### src/rtl/image_buffer.sv
// Image capture buffer: assembles SPI bytes into a flat image register and
// reports fill status to the controller FSM and the inference core.
module image_buffer #(
  parameter int IMG_BITS = 784,
  localparam int IMG_BYTES = IMG_BITS / 8,
  localparam int CNT_W = $clog2(IMG_BYTES + 1)
) (
  input  logic                clk,
  input  logic                rst_n,
  input  logic [7:0]          data_in,
  input  logic                write_enable,
  input  logic                clear_buffer,
  output logic                buffer_full,
  output logic                buffer_empty,
  output logic                overflow,
  output logic [CNT_W-1:0]    byte_count,
  output logic                img_valid,
  output logic [IMG_BITS-1:0] img_out
);

  localparam int IDX_W = $clog2(IMG_BITS);
  localparam logic [CNT_W-1:0] CNT_ZERO = {CNT_W{1'b0}};
  localparam logic [CNT_W-1:0] CNT_ONE  = CNT_W'(1);
  localparam logic [CNT_W-1:0] CNT_LAST = CNT_W'(IMG_BYTES - 1);
  localparam logic [CNT_W-1:0] CNT_FULL = CNT_W'(IMG_BYTES);

  if (IMG_BITS % 8 != 0) begin : g_bad_img_bits
    $error("image_buffer: IMG_BITS must be a multiple of 8");
  end

  typedef enum logic [1:0] {
    EMPTY   = 2'd0,
    FILLING = 2'd1,
    FULL    = 2'd2
  } state_t;

  state_t              state_r, state_s;
  logic [IMG_BITS-1:0] img_r, img_s;
  logic [CNT_W-1:0]    count_r, count_s;
  logic                overflow_r, overflow_s;
  logic                full_r, empty_r, valid_r;
  logic [IDX_W-1:0]    base_s;

  assign base_s = IDX_W'({count_r, 3'b000});

  // Next-state and next-contents decode; clear has priority over a write.
  always_comb begin
    state_s    = state_r;
    img_s      = img_r;
    count_s    = count_r;
    overflow_s = overflow_r;
    if (clear_buffer) begin
      state_s    = EMPTY;
      img_s      = {IMG_BITS{1'b0}};
      count_s    = CNT_ZERO;
      overflow_s = 1'b0;
    end else if (write_enable) begin
      case (state_r)
        EMPTY, FILLING: begin
          img_s[base_s +: 8] = data_in;
          count_s            = count_r + CNT_ONE;
          state_s            = (count_r == CNT_LAST) ? FULL : FILLING;
        end
        FULL: begin
          overflow_s = 1'b1;
        end
        default: begin
          state_s = EMPTY;
        end
      endcase
    end else begin
      state_s = state_r;
    end
  end

  // State, contents and status flags, all registered from the same next values.
  always_ff @(posedge clk or negedge rst_n) begin
    if (!rst_n) begin
      state_r    <= EMPTY;
      img_r      <= {IMG_BITS{1'b0}};
      count_r    <= CNT_ZERO;
      overflow_r <= 1'b0;
      full_r     <= 1'b0;
      empty_r    <= 1'b1;
      valid_r    <= 1'b0;
    end else begin
      state_r    <= state_s;
      img_r      <= img_s;
      count_r    <= count_s;
      overflow_r <= overflow_s;
      full_r     <= (count_s == CNT_FULL);
      empty_r    <= (count_s == CNT_ZERO);
      valid_r    <= (state_s == FULL);
    end
  end

  assign img_out      = img_r;
  assign byte_count   = count_r;
  assign overflow     = overflow_r;
  assign buffer_full  = full_r;
  assign buffer_empty = empty_r;
  assign img_valid    = valid_r;

endmodule

### config.mk
export PLATFORM = asap7
export DESIGN_NAME = image_buffer
export DESIGN_NICKNAME = d
export VERILOG_FILES = /design/src/rtl/image_buffer.sv
export SDC_FILE = /design/constraint.sdc
export NUM_CORES = 1
export LEC_CHECK = 0
export ABC_AREA = 1
export BUFFER_PORTS_ARGS = -buffer_cell BUFx3_ASAP7_75t_R
export CAP_MARGIN = 20
export CELL_PAD_IN_SITES_DETAIL_PLACEMENT = 0
export CELL_PAD_IN_SITES_GLOBAL_PLACEMENT = 2
export CORE_MARGIN = 0.5
export CORE_UTILIZATION = 41
export CORNER = TC
export DETAILED_ROUTE_END_ITERATION = 12
export GPL_TIMING_DRIVEN = 0
export PLACE_DENSITY_LB_ADDON = 0.1
export SYNTH_ARGS = -nofsm -noshare
export SYNTH_HDL_FRONTEND = slang
export SYNTH_SLANG_ARGS = --single-unit
export TNS_END_PERCENT = 30
### constraint.sdc
# times in ps, capacitances in fF
create_clock -name clk -period 980 [get_ports clk]
set_input_delay 49 -clock clk [delete_from_list [all_inputs] [get_ports clk]]
set_output_delay 49 -clock clk [all_outputs]
set_load 2 [all_outputs]
[Yosys cells after proc, flatten, opt, wreduce, memory -nomap -nowiden]
Cells that the tools add are included.
Operators by class
  add/sub/neg operators: 2
  mux-type cells: 14
  eq/ne operators: 5
  reductions and logical operators: 8
  shift-type cells: 2
Operators with widths (count)
  $mux W784: 3
  $bwmux W784: 1
  $shift A8 B12 Y784 const A: 1
  $shiftx A8 B12 Y784: 1
  $mux W7: 3
  $eq A7 B7 Y1 const B: 2
  $neg A10 Y12: 1
  $add A7 B1 Y7 const B: 1
  $logic_not A7 Y1: 1
  $mux W2: 3
  $reduce_bool A2 Y1: 3
  $eq A2 B2 Y1 const B: 2
  $pmux W2 S2: 1
  $reduce_and A2 Y1: 2
  $mux W1: 3
  $eq A2 B1 Y1 const B: 1
  $logic_not A2 Y1: 1
  $reduce_or A2 Y1: 1
Storage, ports and cells
  bits in registers: 797

[Longest topological paths before layout]
Gate-level depths: netlist of the first run.
  depth after elaboration: 6
  gate-level depth with buffers: 12
  gate-level depth less buffers: 11

[Least setup slack after synthesis of the first run]
OpenSTA, ideal clock, no wires.
  path type: reg-to-reg
  start: register count_r[5], in the netlist byte_count[5]
  end: register img_r[232], in the netlist img_out[232]
  slack: 555.5 ps
  data required time: 951.5 ps
  path buffers: 2
  cell stages (with the launch flop): 12
  arrival time: 396.0 ps
  library setup time: 28.5 ps
  cell sequence: DFFASRHQNx1 NAND2x1 NOR2x2 AND2x2 NOR2x1 NAND2x1 INVx1 BUFx6f NAND2x1 BUFx2 OR2x2 AOI21x1
On the way
  cells in the longest elaborated chain, start to end: 6
  elaborated cells between the ends (all ways): 7
  classes of those cells: add/sub: 1; shift: 2; mux: 4
Ends and longest elaborated chain
  start, declared: line 39  | logic [CNT_W-1:0] count_r, count_s;
  start signal, assigned: line 89  | count_r <= count_s;
  $neg A10 Y12 *: line 60  | img_s[base_s +: 8] = data_in;
  $shiftx A8 B12 Y784 / $shift A8 B12 Y784 (equally long branches): line 60
  $bwmux W784 *: line 60
  $mux W784 *: line 58  | case (state_r)
  $mux W784 *: line 57  | end else if (write_enable) begin
  $mux W784 *: line 52  | if (clear_buffer) begin
  end signal, assigned: line 80  | img_r <= {IMG_BITS{1'b0}};
  end signal, assigned: line 88  | img_r <= img_s;
  end, declared: line 38  | logic [IMG_BITS-1:0] img_r, img_s;
Every way passes the cells marked *; elsewhere a longest branch is shown, timed or not. The select of a mux whose other input is x is not followed.
A chain may end at the register's enable or synchronous reset.

[Worst setup path in the final report of the first run]
Same ends and word-level chain as after synthesis.

==> impl_results.md, run 1 <==
* Initial detailed-routing violation count at ~1100
* CP max FO at 10
* M3 WL post-DR at 10590 um
* First-pass GRT wire length at roughly 30000 um
* IO Pins at 807
* Design Power at around 1.5 mW
* Clock Skew at between 10 and 15 ps
* Inserted Diodes at 0
* CTS Buffer Depth at 3
* Die extent in y at ~40 um
* Startpoint types: flip-flop
* Synth top area cells: DFFASRHQNx1 (48%), NAND2x1 (12%), INVx1 (6.8%), OAI21x1 (5.6%), NAND3x1 (5.1%)
* Post-route DRC at 0
* Max VDD drop at 1.364 mV
* Die Area at 0.001599 mm^2
* Layout cell share with drive strength beyond 1 at 0.2091
* CTS tree: done
* Total wire length at ~22000 um
* CTS H-tree lvls at 2
* Internal power at approximately 0.96 mW
* Yosys top cell by area: DFFASRHQNx1
* Relative slew slack at -0.1111
* Top cell type's share of synthesized area at 0.4849
* PortBufs at 805
* Hold_buf cts at 33
* Worst skew pair latency at between 100 and 150 ps
* Avg Synthesized Cell Area at roughly 0.14 um^2
* Seq/Total Area, Yosys at 0.4849
* Core Region at about 0.0015 mm^2
* Synth Flop Type: DFFASRHQNx1
* Worst hold-check path type: input port to flip-flop
* Final worst-path cycle share at 0.5838
* PnR worst setup slack at 407.9 ps
* Clock Power Share at 0.513
* Mapped Area at about 620 um^2
* Routed M2 length at 8129 um
* Crit path DAT at between 600 and 700 ps
* Worst-Margin Slew at 355.5 ps
* PwrDens at approximately 1900 mW/mm^2
* GP Congestion at approximately 0.6
* Final hold violations at 0
* Setup repair bufs after CTS at 0
* Clock slew at the register clock pins of the worst setup and hold paths at 19 ps
* Largest net degree at the start of global routing at around 110
* Failing checks: slew limit
* Top-count cell post-synth: INVx1
* Non-Filler Instances at roughly 6600
* Initial Util at 0.4116
* FMAX at between 1.5 and 2 GHz
* Unrepaired setup endpoints after global routing: false
* DR WL M4 at 2692 um
* Leak pwr at roughly 620 nW
* Synth top cells by count: INVx1 (966), NAND2x1 (828), DFFASRHQNx1 (797)
* Routed Antenna Nets at 0
* Post-Place Cells at 6528
* Final-stage net count at 6262
* Syn Inst Count at 4558
* CTS sink cnt at 797
* Dpl ws at approximately 440 ps
* Critical path data required time at 1058 ps
* Count of different cell masters after synthesis at 33
* Via density at 7.370
* Min Clock Period, post-route at about 570 ps
* Yosys warns at 1
* Drt pass-1 iters at 6
* Setup Viol. Count Final at 0
* Max_cap viols at 0
* CTS Buf Count at 47
* Crit end category: flip-flop
* Die Span X at ~40 um
* Gr usage total at 0.1617
* Placed wire-length estimate at 17090 um
* Hold_ws at 10.05 ps
* Combinational share of power at 0.137
* Psw at about 0.53 mW
* FFs w/ async S/R, synth at 1.000
* #FFs+latches synth at 797
* Drt wl/cell at 3.326 um
* Vias after detailed routing at 48983
* Sequential power share at 0.350
* Status: complete, but fails checks
* Slew Viols, Final at 31
* Vias in the first global route at 41412
* FP Rows at roughly 140
* Gr ovfl total at 0
* P&R area growth vs syn at 22.75%
* Final Core Density at 0.5052
* Switching Share at 0.3558
* WS Path Type: flip-flop to flip-flop
* CTS root buf: BUFx8
per-layer routing:
layer / share of wire / track usage
M4: 0.12 / 0.06596
M3: 0.48 / 0.3223
M5: 0.031 / 0.03044
M6: 0 / 0
M7: 0 / 0
M2: 0.37 / 0.3757
through the flow:
step	area (um^2)	TNS, ps
CTS	764.7	0
finish	764.8	0
global route	764.8	0
detailed placement	742.5	0
floorplan	657.9	0
global placement	738.8	-88714
registers in the layout (all words and copies together) (netlist names):
register and flops:
overflow 1, img_out 784, img_valid 1, state_r 2
byte_count 7, buffer_empty 1, buffer_full 1
final cells by class:
class | count | area [um^2]
Buffer | 241 | 18.09
Clock buffer | 72 | 18.74
Clock inverter | 12 | 1.006
Fill cell | 8642 | 749.0
Inverter | 969 | 42.44
Multi-Input combinational cell | 2550 | 260.3
Sequential cell | 797 | 302.1
Tap cell | 361 | 10.53
Tie cell | 797 | 34.86
Timing Repair Buffer | 847 | 76.65
power groups by stage:
stage	Sequential (mW)	Combinational, mW	Clock [mW]
floorplan	0.534	0.125	0
global placement	0.534	0.192	0
detailed placement	0.534	0.197	0
CTS	0.521	0.200	0.766
global route	0.519	0.210	0.792
finish	0.520	0.203	0.761
final timing paths:
check                              start           end  slack, ps  cells after the start
setup / recovery           byte_count[5]  img_out[232]        408                     11
hold / removal                data_in[4]  img_out[772]         10                      4
setup reg to reg           byte_count[5]  img_out[232]        408                     11
hold reg to reg             img_out[235]  img_out[235]         55                      1
max in group asynchronous          rst_n  buffer_empty        710                      8
min in group asynchronous          rst_n  img_out[652]         16                      5
logic make-up after synthesis:
| group | synth area share |
|---|---|
| other | 0.00007020 |
| AND/OR/NAND/NOR | 0.2810 |
| AO/OA/AOI/OAI | 0.1364 |
| XOR/XNOR | 0.0005148 |
| flip-flops | 0.4849 |
| buffers and inverters | 0.09716 |
cells in the final DEF, fill, tap and decap left out, types with 6 or more instances in the layout:
| cell | instances |
|---|---|
| BUFx24 | 8 |
| NOR2x1 | 300 |
| OR3x1 | 39 |
| AO32x1 | 8 |
| AO21x1 | 194 |
| AND3x1 | 196 |
| OR2x2 | 6 |
| NAND2x1 | 828 |
| NOR3x1 | 36 |
| NAND3x1 | 200 |
| AND2x2 | 98 |
| BUFx10 | 8 |
| OR4x1 | 32 |
| INVx1 | 966 |
| BUFx3 | 814 |
| TIEHIx1 | 797 |
| AND4x1 | 36 |
| BUFx2 | 261 |
| OA21x2 | 22 |
| OAI21x1 | 301 |
| OAI22x1 | 51 |
| INVx3 | 7 |
| AOI21x1 | 154 |
| NOR2x2 | 6 |
| BUFx16f | 44 |
| DFFASRHQNx1 | 797 |
| BUFx8 | 16 |
| AO22x1 | 32 |
critical path: stages (launching register included):
cell and delay (ps):
DFFASRHQNx1 87, NAND2x1 56, NOR2x2 46, AND2x2 46, NOR2x1 44, NAND2x1 45, INVx1 42, BUFx6f 33
NAND2x1 23, BUFx2 48, OR2x2 36, AOI21x1 12
Power figures use the tool's default switching activity.
==> run 2, diff against run 1 <==
--- a/config.mk
+++ b/config.mk
@@ -11,7 +11,7 @@
 export CELL_PAD_IN_SITES_DETAIL_PLACEMENT = 0
 export CELL_PAD_IN_SITES_GLOBAL_PLACEMENT = 2
 export CORE_MARGIN = 0.5
-export CORE_UTILIZATION = 41
+export CORE_UTILIZATION = 38
 export CORNER = TC
 export DETAILED_ROUTE_END_ITERATION = 12
 export GPL_TIMING_DRIVEN = 0
==> constraint.sdc (replaced) <==
# times in ps, capacitances in fF
create_clock -name clk -period 560 [get_ports clk]
set_input_delay 28 -clock clk [delete_from_list [all_inputs] [get_ports clk]]
set_output_delay 28 -clock clk [all_outputs]
set_load 2 [all_outputs]
==> impl_results.md, run 2 (synthesized netlist as in run 1, its figures left out) <==
* CP most frequent cell: NOR2x2
* Placed inst area at 742.4 um^2
* Die extent in y at about 41 um
* Vias in the first global route at approximately 41000
* Largest net degree at the start of global routing at approximately 130
* Unrepaired setup endpoints after global routing: false
* Commonest non-fill, non-tap cell in the layout: INVx1
* DR WL M4 at between 2000 and 3000 um
* Relative slew slack at -0.01546
* Psw at roughly 0.94 mW
* Sequential power share at 0.348
* CP max FO at 10
* Setup repair bufs after CTS at 0
* Internal power at 1.675 mW
* Leak pwr at approximately 620 nW
* Worst-path cell chain: NAND2x2 > NOR2x2 > BUFx6f > AOI21x1 > NOR2x2 > NAND2x2 > NOR2x2 > BUFx6f > AOI21x1 > NAND2x1 > NAND2x1
* Worst skew pair latency at approximately 110 ps
* CTS root buf: BUFx8
* HP Start: clear_buffer
* CTS Buf Count at 47
* Crit path from: byte_count[3]
* PwrDens at approximately 3400 mW/mm^2
* Switching Share at 0.3595
* Crit path DAT at 638 ps
* Setup Viol. Count Final at 0
* First-pass GRT wire length at a little over 30000 um
* Crit end category: flip-flop
* Placed wire-length estimate at between 15000 and 20000 um
* Gr usage total at 0.1549
* Design Power at 2.617 mW
* Layout cell share with drive strength beyond 1 at 0.2126
* Worst hold-check path type: input port to flip-flop
* FMAX at around 1.8 GHz
* Worst-Margin Slew at 324.9 ps
* IO Pins at slightly above 800
* Initial detailed-routing violation count at 950
* Total wire length at between 20000 and 25000 um
* M3 WL post-DR at approximately 11000 um
* Final worst-path cycle share at 0.9921
* GP Congestion at slightly above 0.6
* CTS Buffer Depth at 3
* Most frequent cells in the layout: INVx1 (966), NAND2x1 (827), BUFx3 (814)
* FP Rows at roughly 150
* Top delay family on crit path: simple AND/OR/NAND/NOR gates
* Die Span X at a little over 40 um
* Failing checks: slew limit
* R2R Setup Slk at about 4.4 ps
* Combinational share of power at 0.138
* Via density at roughly 7.4
* Gr ovfl total at 0
* Fill cell count at 9187
* Fin area at 767.1 um^2
* Clock Skew at ~12 ps
* Largest register FFs at ~780
* CP bufs+invs at 2
* Final-stage net count at about 6300
* Routed M2 length at 8567 um
* Max VDD drop at roughly 2.3 mV
* WS Path Type: flip-flop to flip-flop
* Initial Util at 0.3829
* Clock Power Share at 0.514
* Critical path data required time at 643 ps
* Routed Antenna Nets at 0
* FF-to-FF Start: byte_count[3]
* P&R area growth vs syn at 23.12%
* CTS H-tree lvls at 2
* Inserted Diodes at 0
* Slew Viols, Final at 18
* Drt pass-1 iters at 5
* Hold_ws at between 10 and 15 ps
* Max_cap viols at 0
* Vias after detailed routing at a little under 50000
* Clock slew at the register clock pins of the worst setup and hold paths at ~18 ps
* Max incr delay on CP at between 80 and 90 ps
* Core Region at 0.001627 mm^2
* Drt wl/cell at ~3.4 um
* CTS tree: done
* Min Clock Period, post-route at roughly 560 ps
* Final hold violations at 0
* PortBufs at 805
* Die Area at about 0.0017 mm^2
* CTS sink cnt at 797
* Startpoint types: flip-flop
* Post-route DRC at 0
* Crit path max-delay cell type: DFFASRHQNx1
* Status: complete, but fails checks
==> run 2: what timing repair did <==
action	4_1_cts	5_1_grt
hold buffers	51	0
hold endpoints to repair	252	0
setup endpoints to repair	0	33
==> run 2: final timing paths <==
path / endpoint / depth (start not counted)
max: img_out[479] / 11
min: img_out[516] / 6
max reg2reg: img_out[479] / 11
min reg2reg: img_out[732] / 1
max in group asynchronous: img_out[605] / 10
min in group asynchronous: img_out[650] / 7
==> run 2: area by class of cell <==
class	instances	area (um^2)	area share
buffer	241	18.12	0.02363
clock buffer	72	18.65	0.02431
clock inverter	14	1.356	0.001768
inverter	969	42.44	0.05533
multi-input combinational	2550	260.7	0.3399
sequential	797	302.1	0.3939
tap	373	10.88	0.01418
tie	797	34.86	0.04545
timing repair buffer	864	77.89	0.1015
==> run 2: metrics by stage <==
step | TNS, ps | utilization | setup WS [ps] | cells
floorplan | 0 | - | 135.5 | 5354
global placement | -413440 | 0.4543 | -951.5 | 6532
detailed placement | 0 | 0.4562 | 4.005 | 6539
CTS | 0 | 0.4709 | 3.522 | 6676
global route | 0 | 0.4714 | 0.5635 | 6677
finish | 0 | 0.4714 | 4.424 | 6677
==> run 2: worst register-to-register path: cells and delay by family, from the launching register on <==
family	cells	stage delay (ps)
compound gates	2	132
buf+inv	2	62
flops	1	86
simple gates	7	249
==> run 2: power groups by stage <==
| stage | clock network, mW | logic (mW) | registers (mW) |
|---|---|---|---|
| 6_report | 1.35 | 0.361 | 0.910 |
| 4_1_cts | 1.36 | 0.353 | 0.911 |
| 2_1_floorplan | 0 | 0.218 | 0.935 |
| 3_5_place_dp | 0 | 0.346 | 0.935 |
| 3_3_place_gp | 0 | 0.338 | 0.935 |
| 5_1_grt | 1.41 | 0.372 | 0.908 |
==> run 2: layer usage <==
metal	up-vias	GRT usage	share of wire
M1	16601	-	-
M2	28535	0.3631	0.38
M3	3610	0.3029	0.47
M4	655	0.06418	0.12
M5	6	0.03275	0.036
M6	0	0	0.00013
M7	-	0	0
==> run 3, diff against run 2 <==
--- a/config.mk
+++ b/config.mk
@@ -8,12 +8,13 @@
 export ABC_AREA = 1
 export BUFFER_PORTS_ARGS = -buffer_cell BUFx3_ASAP7_75t_R
 export CAP_MARGIN = 20
-export CELL_PAD_IN_SITES_DETAIL_PLACEMENT = 0
+export CELL_PAD_IN_SITES_DETAIL_PLACEMENT = 2
 export CELL_PAD_IN_SITES_GLOBAL_PLACEMENT = 2
 export CORE_MARGIN = 0.5
 export CORE_UTILIZATION = 38
 export CORNER = TC
 export DETAILED_ROUTE_END_ITERATION = 12
+export GPL_ROUTABILITY_DRIVEN = 0
 export GPL_TIMING_DRIVEN = 0
 export PLACE_DENSITY_LB_ADDON = 0.1
 export SYNTH_ARGS = -nofsm -noshare
==> constraint.sdc (replaced) <==
# times in ps, capacitances in fF
create_clock -name clk -period 560 [get_ports clk]
set_input_delay 56 -clock clk [delete_from_list [all_inputs] [get_ports clk]]
set_output_delay 56 -clock clk [all_outputs]
set_load 2 [all_outputs]
==> impl_results.md, run 3 (synthesized netlist as in run 1, its figures left out) <==
* First-pass GRT wire length at 32220 um
* Vias after detailed routing at 49801
* Crit end category: flip-flop
* Max VDD drop at between 2 and 2.5 mV
* Dpl ws at between 4 and 5 ps
* Placed wire-length estimate at roughly 18000 um
* CTS Buffer Depth at 3
* Worst-path cell chain: NAND2x2 > NOR2x2 > AND2x2 > NOR2x1 > NAND2x1 > INVx1 > BUFx6f > NAND2x1 > BUFx2 > OR2x2 > AOI21x1
* CTS tree: done
* Largest net degree at the start of global routing at ~130
* Min Clock Period, post-route at about 560 ps
* Max_cap viols at 0
* Fin area at around 760 um^2
* Top delay family on crit path: simple AND/OR/NAND/NOR gates
* Final-stage net count at roughly 6300
* Setup Viol. Count Final at 0
* Final worst-path cycle share at 0.9932
* Routed Antenna Nets at 0
* Via density at ~7.5
* CP most frequent cell: NAND2x1
* FP Rows at between 100 and 150
* CTS H-tree lvls at 2
* Relative slew slack at -0.01219
* FMAX at roughly 1.8 GHz
* Leak pwr at approximately 620 nW
* Clock slew at the register clock pins of the worst setup and hold paths at about 19 ps
* Drt wl/cell at 3.579 um
* Switching Share at 0.3612
* Drt pass-1 iters at 4
* Post-route DRC at 0
* IO Pins at between 800 and 900
* CP max FO at 10
* Worst hold-check path type: input port to flip-flop
* Commonest non-fill, non-tap cell in the layout: INVx1
* Total wire length at roughly 24000 um
* Inserted Diodes at 0
* Worst-Margin Slew at between 300 and 400 ps
* Sequential power share at 0.348
* CTS root buf: BUFx8
* PnR worst setup slack at roughly 3.8 ps
* CP bufs+invs at 3
* Worst skew pair latency at between 100 and 150 ps
* Die extent in y at 41.49 um
* Final hold violations at 0
* Crit path max-delay cell type: DFFASRHQNx1
* Clock Skew at about 11 ps
* Gr usage total at 0.1621
* CTS Buf Count at 47
* CTS sink cnt at 797
* Slew Viols, Final at 12
* Status: complete, but fails checks
* Internal power at around 1.7 mW
* Placed inst area at approximately 740 um^2
* Core Region at around 0.0016 mm^2
* WS Path Type: flip-flop to flip-flop
* Crit path DAT at roughly 640 ps
* Startpoint types: flip-flop
* PortBufs at 805
* Clock Power Share at 0.515
* Gr ovfl total at 0
* Max incr delay on CP at 94 ps
* Die Area at about 0.0017 mm^2
* Largest register FFs at 784
* Initial detailed-routing violation count at 985
* Most frequent cells in the layout: INVx1 (966), NAND2x1 (827), BUFx3 (814)
* Psw at roughly 0.94 mW
* PwrDens at ~3400 mW/mm^2
* Combinational share of power at 0.137
* P&R area growth vs syn at 22.66%
* Layout cell share with drive strength beyond 1 at 0.2075
* Die Span X at 41.49 um
* Initial Util at 0.3829
* Unrepaired setup endpoints after global routing: false
* Failing checks: slew limit
* Critical path data required time at ~640 ps
* Vias in the first global route at 44627
==> run 3: changes by cell type in the layout (fill, tap and decap cells not counted), moves of 3 or more <==
| cell | change |
|---|---|
| BUFx2 | -30 |
| NOR2x1 | +6 |
| NOR2x2 | -6 |
| BUFx8 | -5 |
| INVx3 | -3 |
| INVx4 | +3 |
| INVx8 | -3 |
==> run 3: final timing paths <==
check,end,slack [ps],from,cells after the start
worst max-delay path,img_out[232],4,byte_count[5],11
worst min-delay path,img_out[7],10,data_in[7],4
worst max register to register,img_out[232],4,byte_count[5],11
worst min register to register,img_out[619],56,img_out[619],1
max in group asynchronous,img_out[586],175,rst_n,7
min in group asynchronous,img_out[655],18,rst_n,5
==> run 3: cell type report <==
cell class / instances / area, um^2
plain buffers: 241 / 18.09
clock buffers: 69 / 18.55
clock inverters: 13 / 1.429
fillers: 10934 / 862.9
inverters: 969 / 42.44
multi-input cells: 2550 / 260.4
flip-flops and latches: 797 / 302.1
well taps: 373 / 10.88
tie cells: 797 / 34.86
repair buffers: 835 / 75.48
==> run 3: per-stage QoR <==
stage | setup TNS, ps | power [mW] | cells | hold WS [ps] | util
2_1_floorplan | 0 | 1.153 | 5354 | 29.33 | -
3_3_place_gp | -435756 | 1.273 | 6532 | 55.93 | 0.4543
3_5_place_dp | 0 | 1.282 | 6539 | 56.43 | 0.4562
4_1_cts | 0 | 2.615 | 6643 | 0.01374 | 0.4696
5_1_grt | 0 | 2.682 | 6644 | 0.2240 | 0.4697
6_report | 0 | 2.615 | 6644 | 9.971 | 0.4697
==> run 3: worst min-delay path: stages <==
cell	delay, ps
BUFx2	15
BUFx3	18
BUFx2	20
AO22x1	20
==> run 3: layer usage <==
| metal | global-route usage | wire length (um) | vias to the layer above | share of wire |
|---|---|---|---|---|
| M3 | 0.3289 | 11500 | 3384 | 0.48 |
| M5 | 0.03363 | 850 | 6 | 0.036 |
| M4 | 0.05794 | 2671 | 628 | 0.11 |
| M1 | - | - | 16539 | - |
| M2 | 0.3737 | 8722 | 29242 | 0.37 |
| M7 | 0.001225 | 21 | - | 0.00088 |
| M6 | 0 | 6 | 2 | 0.00025 |
==> run 3: repair_timing <==
item,CTS,global route
setup endpoints to repair,0,30
hold buffers,22,0
setup buffers,0,1
hold endpoints to repair,101,0
==> run 3: power groups by stage <==
stage          sequential, mW  combinational [mW]  clock (mW)
2_1_floorplan           0.935               0.218           0
3_3_place_gp            0.935               0.338           0
3_5_place_dp            0.935               0.347           0
4_1_cts                 0.911               0.351        1.35
5_1_grt                 0.908               0.370        1.40
6_report                0.910               0.358        1.35
